===== src/rtl/pixel_stream_pkg.sv =====
// Shared types for the pixel stream sink: FSM state encoding and the coordinate record.
package pixel_stream_pkg;

   localparam int COORD_W = 32;

   typedef enum logic [1:0] {
      IDLE  = 2'd0,
      RUN   = 2'd1,
      DRAIN = 2'd2,
      DONE  = 2'd3
   } fbw_state_t;

   typedef struct packed {
      logic [COORD_W-1:0] x;
      logic [COORD_W-1:0] y;
   } coord_t;

endpackage


===== src/rtl/pixel_stream_fb_writer_coord_fifo.sv =====
// First-word-fall-through coordinate buffer with synchronous flush; push while full is
// accepted only when a pop frees the slot in the same cycle.
module coord_fifo
   import pixel_stream_pkg::*;
#(
   parameter int DEPTH = 4
) (
   input  logic   i_clock,
   input  logic   i_reset_n,
   input  logic   i_flush,
   input  logic   i_push,
   input  coord_t i_data,
   input  logic   i_pop,
   output coord_t o_data,
   output logic   o_full,
   output logic   o_empty
);

   localparam int PTR_W = (DEPTH > 1) ? $clog2(DEPTH) : 1;
   localparam int CNT_W = PTR_W + 1;

   coord_t             r_mem [DEPTH];
   logic [PTR_W-1:0]   r_wr_ptr;
   logic [PTR_W-1:0]   r_rd_ptr;
   logic [CNT_W-1:0]   r_count;
   logic               w_do_push;
   logic               w_do_pop;

   assign o_full    = (r_count == CNT_W'(DEPTH));
   assign o_empty   = (r_count == '0);
   assign w_do_pop  = i_pop && !o_empty;
   assign w_do_push = i_push && (!o_full || w_do_pop);
   assign o_data    = r_mem[r_rd_ptr];

   always_ff @(posedge i_clock or negedge i_reset_n) begin
      if (!i_reset_n) begin
         r_wr_ptr <= '0;
         r_rd_ptr <= '0;
         r_count  <= '0;
      end else if (i_flush) begin
         r_wr_ptr <= '0;
         r_rd_ptr <= '0;
         r_count  <= '0;
      end else begin
         if (w_do_push) r_wr_ptr <= r_wr_ptr + 1'b1;
         if (w_do_pop)  r_rd_ptr <= r_rd_ptr + 1'b1;
         case ({w_do_push, w_do_pop})
            2'b10:   r_count <= r_count + 1'b1;
            2'b01:   r_count <= r_count - 1'b1;
            default: r_count <= r_count;
         endcase
      end
   end

   // Storage carries no reset; the pointers alone define what is valid.
   always_ff @(posedge i_clock) begin
      if (w_do_push) r_mem[r_wr_ptr] <= i_data;
   end

endmodule


===== src/rtl/pixel_stream_fb_writer.sv =====
// Sink for shape-generator (x, y) streams: buffers coordinates, clips to the frame,
// and issues single-word framebuffer writes of the colour latched at start.
module pixel_stream_fb_writer
   import pixel_stream_pkg::*;
#(
   parameter int FB_WIDTH   = 320,
   parameter int FB_HEIGHT  = 240,
   parameter int ADDR_W     = 17,
   parameter int DATA_W     = 8,
   parameter int FIFO_DEPTH = 4
) (
   input  logic               i_clock,
   input  logic               i_reset_n,
   input  logic               i_start,
   input  logic [DATA_W-1:0]  i_colour,
   input  logic               i_in_valid,
   output logic               o_in_ready,
   input  logic [31:0]        i_in_x,
   input  logic [31:0]        i_in_y,
   input  logic               i_in_last,
   output logic               o_mem_we,
   output logic [ADDR_W-1:0]  o_mem_addr,
   output logic [DATA_W-1:0]  o_mem_data,
   input  logic               i_mem_ready,
   output logic [31:0]        o_pix_count,
   output logic [31:0]        o_clip_count,
   output logic               o_done
);

   localparam logic [ADDR_W:0] LP_FB_W = (ADDR_W+1)'(FB_WIDTH);

   fbw_state_t         r_state;
   fbw_state_t         w_state_nxt;
   logic               r_mem_we;
   logic [ADDR_W-1:0]  r_mem_addr;
   logic [DATA_W-1:0]  r_colour;
   logic [31:0]        r_pix_count;
   logic [31:0]        r_clip_count;

   coord_t             w_push_data;
   coord_t             w_head;
   logic               w_push;
   logic               w_pop;
   logic               w_full;
   logic               w_empty;
   logic               w_clip;
   logic               w_wr_done;
   logic               w_stage_free;
   logic [ADDR_W:0]    w_addr_full;

   assign o_in_ready   = (r_state == RUN) && !w_full;
   assign w_push       = i_in_valid && o_in_ready;
   assign w_push_data  = '{x: i_in_x, y: i_in_y};

   coord_fifo #(
      .DEPTH (FIFO_DEPTH)
   ) u_fifo (
      .i_clock   (i_clock),
      .i_reset_n (i_reset_n),
      .i_flush   (i_start),
      .i_push    (w_push),
      .i_data    (w_push_data),
      .i_pop     (w_pop),
      .o_data    (w_head),
      .o_full    (w_full),
      .o_empty   (w_empty)
   );

   assign w_wr_done    = r_mem_we && i_mem_ready;
   assign w_stage_free = !r_mem_we || i_mem_ready;
   assign w_pop        = !w_empty && w_stage_free && !i_start &&
                         ((r_state == RUN) || (r_state == DRAIN));

   // Product at ADDR_W+1 bits; the top bit can only be set by an out-of-frame
   // coordinate, so it is folded into the clip decision as a backstop.
   assign w_addr_full  = (ADDR_W+1)'(w_head.y) * LP_FB_W + (ADDR_W+1)'(w_head.x);
   assign w_clip       = (w_head.x >= 32'(FB_WIDTH)) || (w_head.y >= 32'(FB_HEIGHT)) ||
                         w_addr_full[ADDR_W];

   always_comb begin
      w_state_nxt = r_state;
      if (i_start) begin
         w_state_nxt = RUN;
      end else begin
         case (r_state)
            RUN:     if (i_in_last) w_state_nxt = DRAIN;
            DRAIN:   if (w_empty && !r_mem_we) w_state_nxt = DONE;
            default: w_state_nxt = r_state;
         endcase
      end
   end

   always_ff @(posedge i_clock or negedge i_reset_n) begin
      if (!i_reset_n) r_state <= IDLE;
      else            r_state <= w_state_nxt;
   end

   // Write stage: a popped in-frame coordinate becomes a request on the next cycle
   // and is held until the framebuffer accepts it.
   always_ff @(posedge i_clock or negedge i_reset_n) begin
      if (!i_reset_n) begin
         r_mem_we     <= 1'b0;
         r_mem_addr   <= '0;
         r_colour     <= '0;
         r_pix_count  <= '0;
         r_clip_count <= '0;
      end else if (i_start) begin
         r_mem_we     <= 1'b0;
         r_colour     <= i_colour;
         r_pix_count  <= '0;
         r_clip_count <= '0;
      end else begin
         if (w_pop && !w_clip) begin
            r_mem_we   <= 1'b1;
            r_mem_addr <= w_addr_full[ADDR_W-1:0];
         end else if (w_wr_done) begin
            r_mem_we   <= 1'b0;
         end
         if (w_wr_done)         r_pix_count  <= r_pix_count + 32'd1;
         if (w_pop && w_clip)   r_clip_count <= r_clip_count + 32'd1;
      end
   end

   assign o_mem_we     = r_mem_we;
   assign o_mem_addr   = r_mem_addr;
   assign o_mem_data   = r_colour;
   assign o_pix_count  = r_pix_count;
   assign o_clip_count = r_clip_count;
   assign o_done       = (r_state == DONE);

endmodule


===== config.mk =====
export PLATFORM = ihp-sg13g2
export DESIGN_NAME = pixel_stream_fb_writer
export DESIGN_NICKNAME = d
export VERILOG_FILES = /design/src/rtl/pixel_stream_pkg.sv /design/src/rtl/pixel_stream_fb_writer_coord_fifo.sv /design/src/rtl/pixel_stream_fb_writer.sv
export SDC_FILE = /design/constraint.sdc
export NUM_CORES = 1
export LEC_CHECK = 0
export ABC_CLOCK_PERIOD_IN_PS = 3040
export BUFFER_PORTS_ARGS = -buffer_cell sg13g2_buf_1
export CAP_MARGIN = 5
export CORE_ASPECT_RATIO = 0.9
export CORE_MARGIN = 25
export CORE_UTILIZATION = 58
export CTS_CLUSTER_DIAMETER = 80
export CTS_CLUSTER_SIZE = 8
export DETAILED_ROUTE_END_ITERATION = 16
export PLACE_DENSITY = 0.9
export SLEW_MARGIN = 20
export SYNTH_ARGS = -nofsm -noshare
export SYNTH_HDL_FRONTEND = slang
export SYNTH_SLANG_ARGS = --single-unit

===== constraint.sdc =====
create_clock -name i_clock -period 3.04 [get_ports i_clock]
set_input_delay 0.304 -clock i_clock [delete_from_list [all_inputs] [get_ports i_clock]]
set_output_delay 0.304 -clock i_clock [all_outputs]
set_load 0.01 [all_outputs]

* Yosys cells after proc, flatten, opt, wreduce, memory -nomap -nowiden *
Memory sizes are Yosys's and may differ from the RTL's.
Cells that the tools add are included.
Widths: inputs -> output; s select.

storage, ports and cells
  output and inout bits = 92
  register bits after elaboration = 99
  input port bits = 78
  memories kept = 1
  bits in latches = 0
  memory bits (writable) = 256
  memory bits (read-only) = 0

operators by class
  bitwise gates (word level) = 1
  add/sub/neg operators = 7
  order comparisons = 2
  multipliers = 1
  reductions and logical operators = 31
  div/mod/pow operators = 0
  shift-type cells = 0
  muxes and demuxes = 19
  equality and inequality tests = 8

memories
  memory        words  width  read ports  clocked after memory_dff  write ports  RTL line                                 RTL
  u_fifo.r_mem  4      64     1           0                         1            pixel_stream_fb_writer_coord_fifo.sv:22  coord_t r_mem [DEPTH];

operators by type and width
  kind                   number
  $mux 32                4
  $add 32x1->32 const B  2
  $ge 32x8->1 const B    1
  $ge 32x9->1 const B    1
  $add 18x18->18         1
  $mul 18x3->12 const B  1
  $mux 2                 7
  $logic_and 1x1->1      11
  $reduce_bool 3->1      3
  $reduce_bool 2->1      4
  $eq 2x2->1 const B     3
  $pmux 3 s2             1
  $logic_not 1->1        5
  $logic_or 1x1->1       5
  $mux 1                 5
  $add 2x1->2 const B    2
  $eq 2x1->1 const B     2
  $pmux 2 s2             1
  $add 3x1->3 const B    1
  $eq 3x3->1 const B     1
  $logic_not 3->1        1
  $mux 3                 1
  $ne 3x2->1 const B     1
  $ne 3x3->1 const B     1
  other kinds (4)        4

* Longest topological paths before layout *
Gate-level depths: netlist of the first run.

  depth in word-level cells = 11
  gate-level depth with buffers = 17
  gate-level depth less buffers = 12

* Modules after synthesis *
From an unflattened synthesis of the first run, not the netlist that was laid out.

unflattened totals
  cells, all modules = 1260
  area, all modules = 30955.2 um^2

modules (own cells, without submodules)
  module                  area each (um^2)  cells an instance  times used
  coord_fifo              21455.3           678                1
  pixel_stream_fb_writer  9499.9            582                1

* Worst setup path before layout of the first run *
Ideal clock, no wire load.

  path type = in2reg
  start point = input port i_mem_ready
  end point = register r_pix_count[31], in the netlist o_pix_count[31]
  arrival time = 2.159 ns
  stages on the path = 13
  slack = 0.757 ns
  path buffers = 1
  library setup time = 0.124 ns
  path through = and4_1 -> buf_8 -> nand4_1 -> nor4_2 -> and4_1 -> nand4_1 -> nor4_2 -> and4_1 -> and2_2 -> nand4_1 -> nor2_2 -> xnor2_1 -> nor2_1

between the ends
  word-level cells in the longest chain between the ends = 2

RTL lines
  item                                RTL line                       RTL
  start: declaration                  pixel_stream_fb_writer.sv:24   input logic i_mem_ready,
  $logic_and 1x1->1                   pixel_stream_fb_writer.sv:69   assign w_wr_done = r_mem_we && i_mem_ready;
  $reduce_bool 2->1 (no source line)  --
  end signal: assignment              pixel_stream_fb_writer.sv:119  if (w_wr_done) r_pix_count <= r_pix_count + 32'd1;
  end: declaration                    pixel_stream_fb_writer.sv:37   logic [31:0] r_pix_count;

No other way between the ends.
A chain may end at the register's enable or synchronous reset.

* Worst setup path after layout of the first run *
  start point = register u_fifo.r_rd_ptr[0]
  end point = register r_clip_count[27], in the netlist o_clip_count[27]

between the ends
  word-level cells in the longest chain between the ends = 6
  elaborated cells between the ends (all ways) = 9

RTL lines
  item                                                       RTL line                                                    RTL
  start: declaration                                         pixel_stream_fb_writer_coord_fifo.sv:24                     logic [PTR_W-1:0] r_rd_ptr;
  start signal: assignment                                   pixel_stream_fb_writer_coord_fifo.sv:46                     if (w_do_pop) r_rd_ptr <= r_rd_ptr + 1'b1;
  $mem_v2 4x64 *                                             --
  $mul 18x3->12, or another cell as far along                pixel_stream_fb_writer.sv:76                                assign w_addr_full = (ADDR_W+1)'(w_head.y) * LP_FB_W + (ADDR_W+1)'(w_head.x);
  $add 18x18->18 / $logic_or 1x1->1 (equally long branches)  pixel_stream_fb_writer.sv:76, pixel_stream_fb_writer.sv:77
  $logic_or 1x1->1 *                                         pixel_stream_fb_writer.sv:77                                assign w_clip = (w_head.x >= 32'(FB_WIDTH)) || (w_head.y >= 32'(FB_HEIGHT)) ||
  $logic_and 1x1->1 *                                        pixel_stream_fb_writer.sv:120                               if (w_pop && w_clip) r_clip_count <= r_clip_count + 32'd1;
  $reduce_bool 2->1 (no source line) *                       --
  end signal: assignment                                     pixel_stream_fb_writer.sv:120
  end: declaration                                           pixel_stream_fb_writer.sv:38                                logic [31:0] r_clip_count;

Mark *: on every way between the ends. The rest lies on a longest branch, timed or not.

==> results of run 1 <==
[power breakdown]
part	switching [W]	internal, W
clock network	0.00131	0.00252
logic	0.00192	0.00198
registers	0.000554	0.00828
total	0.00379	0.0128
[worst reg2reg max path, stage by stage, from the launching register on]
cell and delay, ns:
dfrbpq_1 0.21, buf_4 0.16, buf_2 0.14, buf_1 0.19
nor2_1 0.09, nand4_1 0.06, or2_1 0.09, a221oi_1 0.09
o21ai_1 0.19, nand4_1 0.28, or4_1 0.27, nor2_1 0.11
and2_1 0.22, nand2b_1 0.17, or4_1 0.19, nand2_1 0.04
[per-layer routing]
| layer | routed length [microns] | share of wire (%) | track usage [%] |
|---|---|---|---|
| Metal4 | 1490 | 2.8 | 0.114 |
| Metal3 | 23700 | 44 | 14.6 |
| Metal2 | 28900 | 53 | 23.3 |
| Metal5 | 12 | 0.022 | 0 |
[final timing paths]
path	startpoint	end	slack (ns)	cells after the start
worst max-delay path	u_fifo.r_rd_ptr[0]	o_clip_count[27]	0.43	15
worst min-delay path	i_colour[5]	o_mem_data[5]	0.17	2
worst max register to register	u_fifo.r_rd_ptr[0]	o_clip_count[27]	0.43	15
worst min register to register	o_mem_addr[11]	o_mem_addr[11]	0.31	2
max in group asynchronous	i_reset_n	o_pix_count[31]	1.89	5
min in group asynchronous	i_reset_n	o_clip_count[31]	0.33	1
[cell type report]
type	instances	area, sq um	share of cell area [%]
Clock buffer	58	2410	6.89
Clock inverter	1	7.26	0.0207
Inverter	26	142	0.404
Multi-Input combinational cell	787	11200	31.9
Sequential cell	355	17400	49.7
Tie cell	256	1860	5.31
Timing Repair Buffer	275	2040	5.83
[logic make-up (layout without fill, tap and decap cells)]
kind of cell / after synthesis / in the layout / share of synthesized area, %
AO/OA/AOI/OAI: 68 / 68 / 2.30
XOR/XNOR: 99 / 99 / 4.91
buffers and inverters: 94 / 360 / 2.50
flip-flops: 355 / 355 / 59.4
multiplexers: 308 / 308 / 21.1
other: 1 / 256 / 0.0248
AND/OR/NAND/NOR: 312 / 312 / 9.85
[synthesized netlist by cell type]
| library cell | n |
|---|---|
| nor3_2 | 1 |
| xor2_1 | 36 |
| and2_1 | 16 |
| nand3b_1 | 8 |
| nor3_1 | 14 |
| buf_4 | 1 |
| nand3_1 | 30 |
| nor2b_1 | 10 |
| nand2_1 | 44 |
| buf_1 | 50 |
| mux2_1 | 279 |
| inv_1 | 26 |
| dfrbpq_1 | 355 |
| xnor2_1 | 63 |
| nand4_1 | 22 |
| nand2b_1 | 6 |
| or3_1 | 2 |
| or4_1 | 6 |
| a22oi_1 | 4 |
| nor4_1 | 34 |
| nor2_1 | 88 |
| buf_2 | 13 |
| a221oi_1 | 4 |
| a21o_1 | 8 |
| nor4_2 | 4 |
| buf_8 | 4 |
| a21oi_1 | 23 |
| and4_1 | 9 |
| or2_1 | 12 |
| and2_2 | 1 |
| and3_1 | 3 |
| mux4_1 | 29 |
| nor2_2 | 2 |
| tiehi | 1 |
| o21ai_1 | 29 |
[sequential cells by signal, summed over array words and instances, names as in the netlist]
name / count
o_clip_count: 32
o_mem_addr: 17
o_mem_data: 8
o_mem_we: 1
o_pix_count: 32
r_state: 2
u_fifo.r_count: 3
u_fifo.r_mem: 256
u_fifo.r_rd_ptr: 2
u_fifo.r_wr_ptr: 2
[stage by stage]
step | cell area, sq um | util (%) | hold WS (ns) | setup WS, ns
finish | 35000 | 70.0 | 0.168 | 0.429
detailed placement | 32600 | 65.2 | 0.293 | 0.409
global route | 35000 | 70.0 | 0.140 | 0.229
CTS | 35000 | 70.0 | 0.135 | 0.425
global placement | 32600 | 65.2 | 0.292 | 0.533
floorplan | 31100 | - | 0.297 | 0.757
==> impl_metrics.csv, run 1 <==
group,metric,value,unit
logic_synthesis,seq_area_frac_synth,59.4,%
setup_path,worst_ep_arrival_time,2.82,ns
clock_network,clock_latency,0.32,ns
detailed_routing,drc_errors,0,
clock_network,clk_pin_slew_worst_paths,0.03,ns
setup_path,slowest_stage,"nand4_1",
floorplanning,die_h,263,microns
min_path,hp-class,"primary input to flop",
sta,clock-skew-final,0.0156,ns
placement,gp_congestion,0.575,
power_and_ir_drop,peakVddDrop,24.3,mV
clock_network,clock_sinks,355,
grt,antenna_found_initial,0,
clock_network,htreeDepth,3,
logic_synthesis,yosys_warnings,1,
setup_path,cpLargestDelayFamily,"simple AND/OR/NAND/NOR gates",
grt,grt_pass1_wl,82500,microns
logic_synthesis,ys_types,35,
finish,final_cell_mix,"355 x dfrbpq_1, 279 x mux2_1, 264 x buf_1",
floorplanning,die_w,287,microns
floorplanning,row_count,56,
grt,grt_pass1_vias,11300,
logic_synthesis,synth_area,29300,sq um
finish,stdcell_count,1758,
logic_synthesis,yosys-top-cells-area,"dfrbpq_1 59%, mux2_1 17%, mux4_1 3.8%",
sta,setup-violations-final,0,
finish,drive_gt1_share,4.44,%
floorplanning,die_area,75500,sq um
clock_network,clockRootBuffer,"buf_8",
grt,grt_max_degree,9,
placement,hpwl,42200,microns
sta,fin_crit_sh,85.9,%
detailed_routing,vias,10600,
setup_path,end_kind,"flop",
floorplanning,ios,170,
finish,n_fill_cell,2053,
sta,min_period,2.61,ns
finish,areaGrowthSynthToFinish,19.5,%
setup_path,crit_fanout,8,
setup_path,crit_chain,"buf_4, buf_2, buf_1, nor2_1, nand4_1, or2_1, a221oi_1, o21ai_1, nand4_1, or4_1, nor2_1, and2_1, nand2b_1, or4_1, nand2_1",
sta,max_slew_margin,77.8,%
outcome,status,"finished clean",
sta,hold_violations,0,
detailed_routing,wl,54100,microns
setup_path,cp.required,3.25,ns
sta,drv_fanout,0,
sta,tightestPinTransition,0.556,ns
grt,grt_usage,9.30,%
clock_network,cts_resized,0,
clock_network,cts_setup_buffers,0,
placement,dp.cells,1699,
floorplanning,core_region_area,50000,sq um
sta,rsz0062_at_grt,"false",
setup_path,crit_type,"flop to flop",
power_and_ir_drop,power.density,473,nW/um^2
logic_synthesis,syn_area_per_cell,23.7,sq um
detailed_routing,detail_route.first_pass.iterations,5,
logic_synthesis,synth_top_area_share,59.4,%
finish,antenna_cells,0,
logic_synthesis,synthCells,1237,
setup_path,path_buf_inv,3,
clock_network,clockBufferDepth,3,
sta,maxSlewViolCount,0,
grt,grt_overflow_total,0,
detailed_routing,wl_per_cell,30.8,microns
logic_synthesis,yosysTopAreaCell,"dfrbpq_1",
power_and_ir_drop,p_leak,1190,nW
finish,fin_nets,1833,
detailed_routing,viasPerCell,6.03,
detailed_routing,drtAntennaViolNets,0,
clock_network,numCtsBuffers,54,
setup_path,slowest_delay,0.28,ns
setup_path,start_kind,"flop",
clock_network,postCtsHoldBufs,0,
placement,port-buffer-count,169,
floorplanning,start_util,58.6,%
flow_run,maxCapViolations,0,
power_and_ir_drop,finalPower,0.0166,W
sta,clock.fmax,383,MHz
logic_synthesis,synth_seq_cells,355,
finish,final_common_cell,"dfrbpq_1",
clock_network,cts_tree,"built",
sta,fin_setup_tns,0,ns
floorplanning,nWellTaps,0,
detailed_routing,drtIter0Drc,625,
(Power assumes the default switching activity.)
==> run 2: changes to the inputs <==
--- a/config.mk
+++ b/config.mk
@@ -15,6 +15,7 @@
 export CTS_CLUSTER_SIZE = 8
 export DETAILED_ROUTE_END_ITERATION = 16
 export PLACE_DENSITY = 0.9
+export SETUP_SLACK_MARGIN = 0.5
 export SLEW_MARGIN = 20
 export SYNTH_ARGS = -nofsm -noshare
 export SYNTH_HDL_FRONTEND = slang
==> run 2 against run 1 <==
Against the previous run: count of clock-buffer cells in the layout unchanged; largest cell class unchanged; via count increased by 0.77%; first-iteration DRC count increased by 5.4%.
==> impl_metrics.csv, run 2 (synthesized netlist as in run 1, its figures left out) <==
group,metric,value,unit
floorplanning,start_util,58.6,%
grt,grt_pass1_wl,82500,microns
finish,fin_area,35300,sq um
placement,placed_cell_area,32600,sq um
clock_network,clk_pin_slew_worst_paths,0.03,ns
detailed_routing,drtAntennaViolNets,0,
grt,grt_usage,9.30,%
power_and_ir_drop,p_leak,1180,nW
grt,antenna_found_initial,0,
sta,clock-skew-final,0.0133,ns
clock_network,postCtsHoldBufs,0,
floorplanning,die_h,263,microns
detailed_routing,wl_per_cell,30.8,microns
finish,drive_gt1_share,5.40,%
finish,n_fill_cell,2032,
placement,port-buffer-count,169,
setup_path,rr_worst_depth,13,
detailed_routing,detail_route.first_pass.iterations,5,
finish,fin_nets,1853,
detailed_routing,drc_errors,0,
placement,hpwl,42200,microns
sta,fin_setup_tns,0,ns
finish,final_common_cell,"dfrbpq_1",
setup_path,ff2ff_setup_slack,0.62,ns
finish,areaGrowthSynthToFinish,20.3,%
detailed_routing,vias,10700,
clock_network,htreeDepth,3,
setup_path,worst_ep_arrival_time,2.62,ns
floorplanning,die_w,287,microns
sta,max_slew_margin,78.1,%
setup_path,cp.required,3.24,ns
sta,min_period,2.42,ns
grt,grt_overflow_total,0,
finish,antenna_cells,0,
setup_path,end_kind,"flop",
sta,hold_violations,0,
floorplanning,core_region_area,50000,sq um
setup_path,crit_fanout,5,
finish,regArea,17400,sq um
clock_network,clockBufferDepth,3,
power_and_ir_drop,power.density,473,nW/um^2
sta,drv_fanout,0,
setup_path,start_kind,"flop",
sta,setup-violations-final,0,
floorplanning,nWellTaps,0,
floorplanning,die_area,75500,sq um
placement,gp_congestion,0.575,
clock_network,clock_latency,0.32,ns
floorplanning,row_count,56,
flow_run,maxCapViolations,0,
detailed_routing,drtIter0Drc,659,
sta,clock.fmax,413,MHz
floorplanning,ios,170,
detailed_routing,wl,54800,microns
clock_network,clockRootBuffer,"buf_8",
sta,tightestPinTransition,0.549,ns
clock_network,numCtsBuffers,54,
min_path,hp-class,"primary input to flop",
finish,largest_register_ffs,256,
sta,fin_crit_sh,79.6,%
setup_path,crit_type,"flop to flop",
power_and_ir_drop,peakVddDrop,11.5,mV
detailed_routing,viasPerCell,6.01,
outcome,status,"finished clean",
power_and_ir_drop,finalPower,0.0167,W
sta,rsz0062_at_grt,"false",
grt,grt_max_degree,9,
clock_network,cts_tree,"built",
clock_network,clock_sinks,355,
sta,maxSlewViolCount,0,
finish,final_cell_mix,"353 x dfrbpq_1, 279 x mux2_1, 275 x buf_1",
finish,multi_input_area,11200,sq um
finish,largest-register,"u_fifo.r_mem",
grt,grt_pass1_vias,11300,
min_path,whs_path_depth,2,
run 2: layer usage:
metal | vias to the layer above | wire length [microns] | global-route usage [%]
Metal1 | 5539 | - | -
Metal2 | 4937 | 29700 | 23.3
Metal3 | 209 | 23900 | 14.6
Metal4 | 2 | 1220 | 0.114
Metal5 | - | 4 | 0
run 2: final timing paths:
check / start / endpoint
max: o_pix_count[0] / o_pix_count[31]
min: i_colour[5] / o_mem_data[5]
max reg2reg: o_pix_count[0] / o_pix_count[31]
min reg2reg: o_mem_addr[11] / o_mem_addr[11]
max in group asynchronous: i_reset_n / o_pix_count[31]
min in group asynchronous: i_reset_n / o_clip_count[31]
run 2: per-stage QoR:
stage / utilization [%] / cells / worst slack [ns] / hold WS [ns]
after global routing: 70.5 / 1778 / 0.470 / 0.140
final: 70.5 / 1778 / 0.619 / 0.170
after CTS: 70.1 / 1758 / 0.505 / 0.135
after floorplan: - / 1492 / 0.757 / 0.297
after detailed placement: 65.2 / 1699 / 0.409 / 0.293
after global placement: 65.2 / 1699 / 0.533 / 0.292
run 2: critical path: stages (launching register included):
cell      delay (ns)
dfrbpq_1        0.22
and4_1          0.25
nand4_1         0.21
nor4_2          0.21
and4_1          0.22
nand4_1         0.13
buf_4           0.11
nor4_2          0.21
and4_1          0.22
and2_2          0.13
nand4_1         0.17
nor2_2          0.09
xnor2_1         0.11
nor2_1          0.04
run 2: report_power, final:
group | internal, W | switching, W
Sequential | 0.00828 | 0.000559
Clock | 0.00252 | 0.00131
Combinational | 0.00204 | 0.00196
run 2: cell type report:
| class | count | share of cell area, % |
|---|---|---|
| Inverter | 26 | 0.401 |
| Clock inverter | 1 | 0.0206 |
| Clock buffer | 58 | 6.85 |
| Multi-Input combinational cell | 787 | 31.7 |
| Sequential cell | 355 | 49.3 |
| Timing Repair Buffer | 295 | 6.38 |
| Tie cell | 256 | 5.27 |
run 2: what timing repair did:
action	in CTS	in global routing
setup buffers	0	20
pin swaps	2	12
resized for setup	4	17
setup endpoints to repair	8	35
==> run 3: changes to the inputs <==
--- a/config.mk
+++ b/config.mk
@@ -5,16 +5,16 @@
 export SDC_FILE = /design/constraint.sdc
 export NUM_CORES = 1
 export LEC_CHECK = 0
-export ABC_CLOCK_PERIOD_IN_PS = 3040
+export ABC_CLOCK_PERIOD_IN_PS = 2000
 export BUFFER_PORTS_ARGS = -buffer_cell sg13g2_buf_1
 export CAP_MARGIN = 5
 export CORE_ASPECT_RATIO = 0.9
 export CORE_MARGIN = 25
-export CORE_UTILIZATION = 58
+export CORE_UTILIZATION = 53
 export CTS_CLUSTER_DIAMETER = 80
 export CTS_CLUSTER_SIZE = 8
 export DETAILED_ROUTE_END_ITERATION = 16
-export PLACE_DENSITY = 0.9
+export PLACE_DENSITY = 0.86
 export SETUP_SLACK_MARGIN = 0.5
 export SLEW_MARGIN = 20
 export SYNTH_ARGS = -nofsm -noshare
==> constraint.sdc (replaced) <==
create_clock -name i_clock -period 2 [get_ports i_clock]
set_input_delay 0.2 -clock i_clock [delete_from_list [all_inputs] [get_ports i_clock]]
set_output_delay 0.2 -clock i_clock [all_outputs]
set_load 0.01 [all_outputs]
==> run 3 against run 2 <==
Against the previous run: the flow now finishes with violations (negative setup slack); combinational power rose by 89%; critical endpoint is now o_mem_addr[16]; critical path type unchanged; global-route usage rose by 0.11 points; critical path depth rose by 3; design area rose by 6.3%; sequential cell count did not move; routed wire length rose by 9.6%; core utilization fell by 1.4 points; final cell count rose by 10%.
==> impl_metrics.csv, run 3 (synthesized netlist as in run 1, its figures left out) <==
group,metric,value,unit
outcome,status,"finished, violations left",
outcome,violations,"negative setup slack",
detailed_routing,wl_metal4,2380,microns
floorplanning,die_h,273,microns
grt,grt_overflow_total,0,
detailed_routing,detail_route.first_pass.iterations,5,
finish,final_common_cell,"buf_1",
grt,grt_max_degree,9,
detailed_routing,vias,11700,
placement,hpwl,43400,microns
power_and_ir_drop,p_switching,0.00647,W
floorplanning,nWellTaps,0,
power_and_ir_drop,power.density,718,nW/um^2
finish,largest-register,"u_fifo.r_mem",
sta,fin_setup_tns,-4.30,ns
min_path,hp-class,"primary input to flop",
finish,n_fill_cell,2203,
sta,tightestPinTransition,0.270,ns
finish,final_util,69.2,%
setup_path,crit_fanout,8,
clock_network,clockRootBuffer,"buf_8",
placement,port-buffer-count,169,
grt,grt_pass1_vias,12300,
sta,rsz0062_at_grt,"true",
sta,maxSlewViolCount,0,
setup_path,timing.critical_path.mode_cell,"o21ai_1",
sta,hold_violations,0,
setup_path,slowest_stage,"mux4_1",
sta,drv_fanout,0,
detailed_routing,drc_errors,0,
sta,clock.fmax,435,MHz
clock_network,htreeDepth,3,
clock_network,clk_pin_slew_worst_paths,0.03,ns
detailed_routing,wl_per_cell,30.6,microns
setup_path,cp.required,2.21,ns
power_and_ir_drop,peakVddDrop,26.1,mV
flow_run,maxCapViolations,0,
setup_path,end_kind,"flop",
sta,fin_crit_sh,115,%
sta,setup-violations-final,36,
clock_network,cts_tree,"built",
detailed_routing,drtAntennaViolNets,0,
sta,setup_ws,-0.298,ns
detailed_routing,viasPerCell,5.95,
floorplanning,start_util,54.1,%
detailed_routing,wl,60100,microns
placement,placed_cell_area,33900,sq um
finish,fin_area,37500,sq um
setup_path,slowest_delay,0.25,ns
sta,clock-skew-final,0.0126,ns
finish,antenna_cells,0,
clock_network,clock_latency,0.32,ns
setup_path,ff2ff_setup_slack,-0.30,ns
clock_network,numCtsBuffers,54,
placement,dp.cells,1804,
power_and_ir_drop,pwr-share-clk,21.9,%
power_and_ir_drop,p_int,0.0204,W
finish,fin_nets,2039,
power_and_ir_drop,p_seq_share,50.0,%
grt,grt_pass1_wl,89700,microns
floorplanning,ios,170,
detailed_routing,drtIter0Drc,645,
finish,largest_register_ffs,256,
power_and_ir_drop,p_comb_share,28.2,%
power_and_ir_drop,swShare,24.0,%
clock_network,clockBufferDepth,3,
finish,stdcell_count,1964,
finish,drive_gt1_share,11.9,%
setup_path,worst_ep_arrival_time,2.51,ns
clock_network,postCtsHoldBufs,0,
finish,areaGrowthSynthToFinish,28.0,%
floorplanning,row_count,58,
setup_path,crit_chain,"buf_16, buf_16, mux4_1, buf_8, buf_8, o21ai_1, buf_1, o21ai_1, a22oi_1, o21ai_1, xor2_1, nor2_2, nor4_2, nor3_2, a21oi_2, a21o_1",
power_and_ir_drop,p_leak,1350,nW
detailed_routing,wl_metal3,24900,microns
finish,final_cell_mix,"385 x buf_1, 346 x dfrbpq_1, 279 x mux2_1",
detailed_routing,wl_metal2,32800,microns
grt,antenna_found_initial,0,
floorplanning,die_area,81300,sq um
setup_path,start_kind,"flop",
sta,min_period,2.30,ns
floorplanning,die_w,298,microns
sta,holdWs,0.0648,ns
setup_path,crit_type,"flop to flop",
floorplanning,core_region_area,54200,sq um
placement,gp_congestion,0.561,
clock_network,clock_sinks,355,
sta,max_slew_margin,89.2,%
grt,grt_usage,9.41,%
## run 3: changes by cell type in the layout (fill, tap and decap cells not counted), moves of 7 or more
cell and change:
nand2_2 +21, dfrbpq_2 +7, nand2_1 -21, buf_8 +15, buf_2 +51, nor4_2 +9, nor2_1 -9, dfrbpq_1 -7
nor2_2 +9, nor4_1 -9, a21oi_1 -8, buf_1 +110, a21oi_2 +8
## run 3: final cells by class
cell class | instances | area (sq um) | area share (%)
flip-flops and latches | 355 | 17400 | 46.4
clock buffers | 58 | 2410 | 6.44
tie cells | 256 | 1860 | 4.96
multi-input cells | 787 | 11500 | 30.6
repair buffers | 481 | 4160 | 11.1
clock inverters | 1 | 7.26 | 0.0194
inverters | 26 | 154 | 0.411
## run 3: metrics by stage
| stage | setup slack, ns | total power (W) |
|---|---|---|
| global route | -0.418 | 0.0279 |
| CTS | -0.152 | 0.0265 |
| finish | -0.298 | 0.0269 |
| global placement | -0.112 | 0.0198 |
| floorplan | -0.160 | 0.0182 |
| detailed placement | -0.221 | 0.0202 |
## run 3: per-layer routing
layer   share of wire [%]  GRT usage [%]
Metal4                4.0          0.460
Metal3                 41           14.0
Metal2                 55           24.4
Metal5             0.0017              0
## run 3: final timing paths
| path | start | endpoint | depth (start not counted) |
|---|---|---|---|
| min in group asynchronous | i_reset_n | o_pix_count[11] | 2 |
| max in group asynchronous | i_reset_n | o_pix_count[21] | 4 |
| worst min register to register | o_mem_addr[16] | o_mem_addr[16] | 1 |
| worst max register to register | u_fifo.r_rd_ptr[0] | o_mem_addr[16] | 16 |
| worst min-delay path | i_colour[4] | o_mem_data[4] | 2 |
| worst max-delay path | u_fifo.r_rd_ptr[0] | o_mem_addr[16] | 16 |
## run 3: timing repair
action	in CTS	in global routing
setup buffers	68	33
gates resized for setup	41	57
pin swaps	42	50
setup endpoints to repair	218	189
## run 3: power by group through the flow
stage	Combinational (W)	Sequential, W	Clock, W
floorplan	0.00510	0.0131	0
global placement	0.00643	0.0134	0
detailed placement	0.00670	0.0135	0
CTS	0.00716	0.0134	0.00591
global route	0.00821	0.0136	0.00614
finish	0.00758	0.0134	0.00588
## run 3: worst max-delay path: cells and delay by family, from the launching register on
| family | cells | cell delay [ns] |
|---|---|---|
| compound gates | 6 | 0.72 |
| xor+xnor | 1 | 0.21 |
| buf+inv | 5 | 0.45 |
| flops | 1 | 0.19 |
| mux | 1 | 0.25 |
| simple gates | 3 | 0.35 |
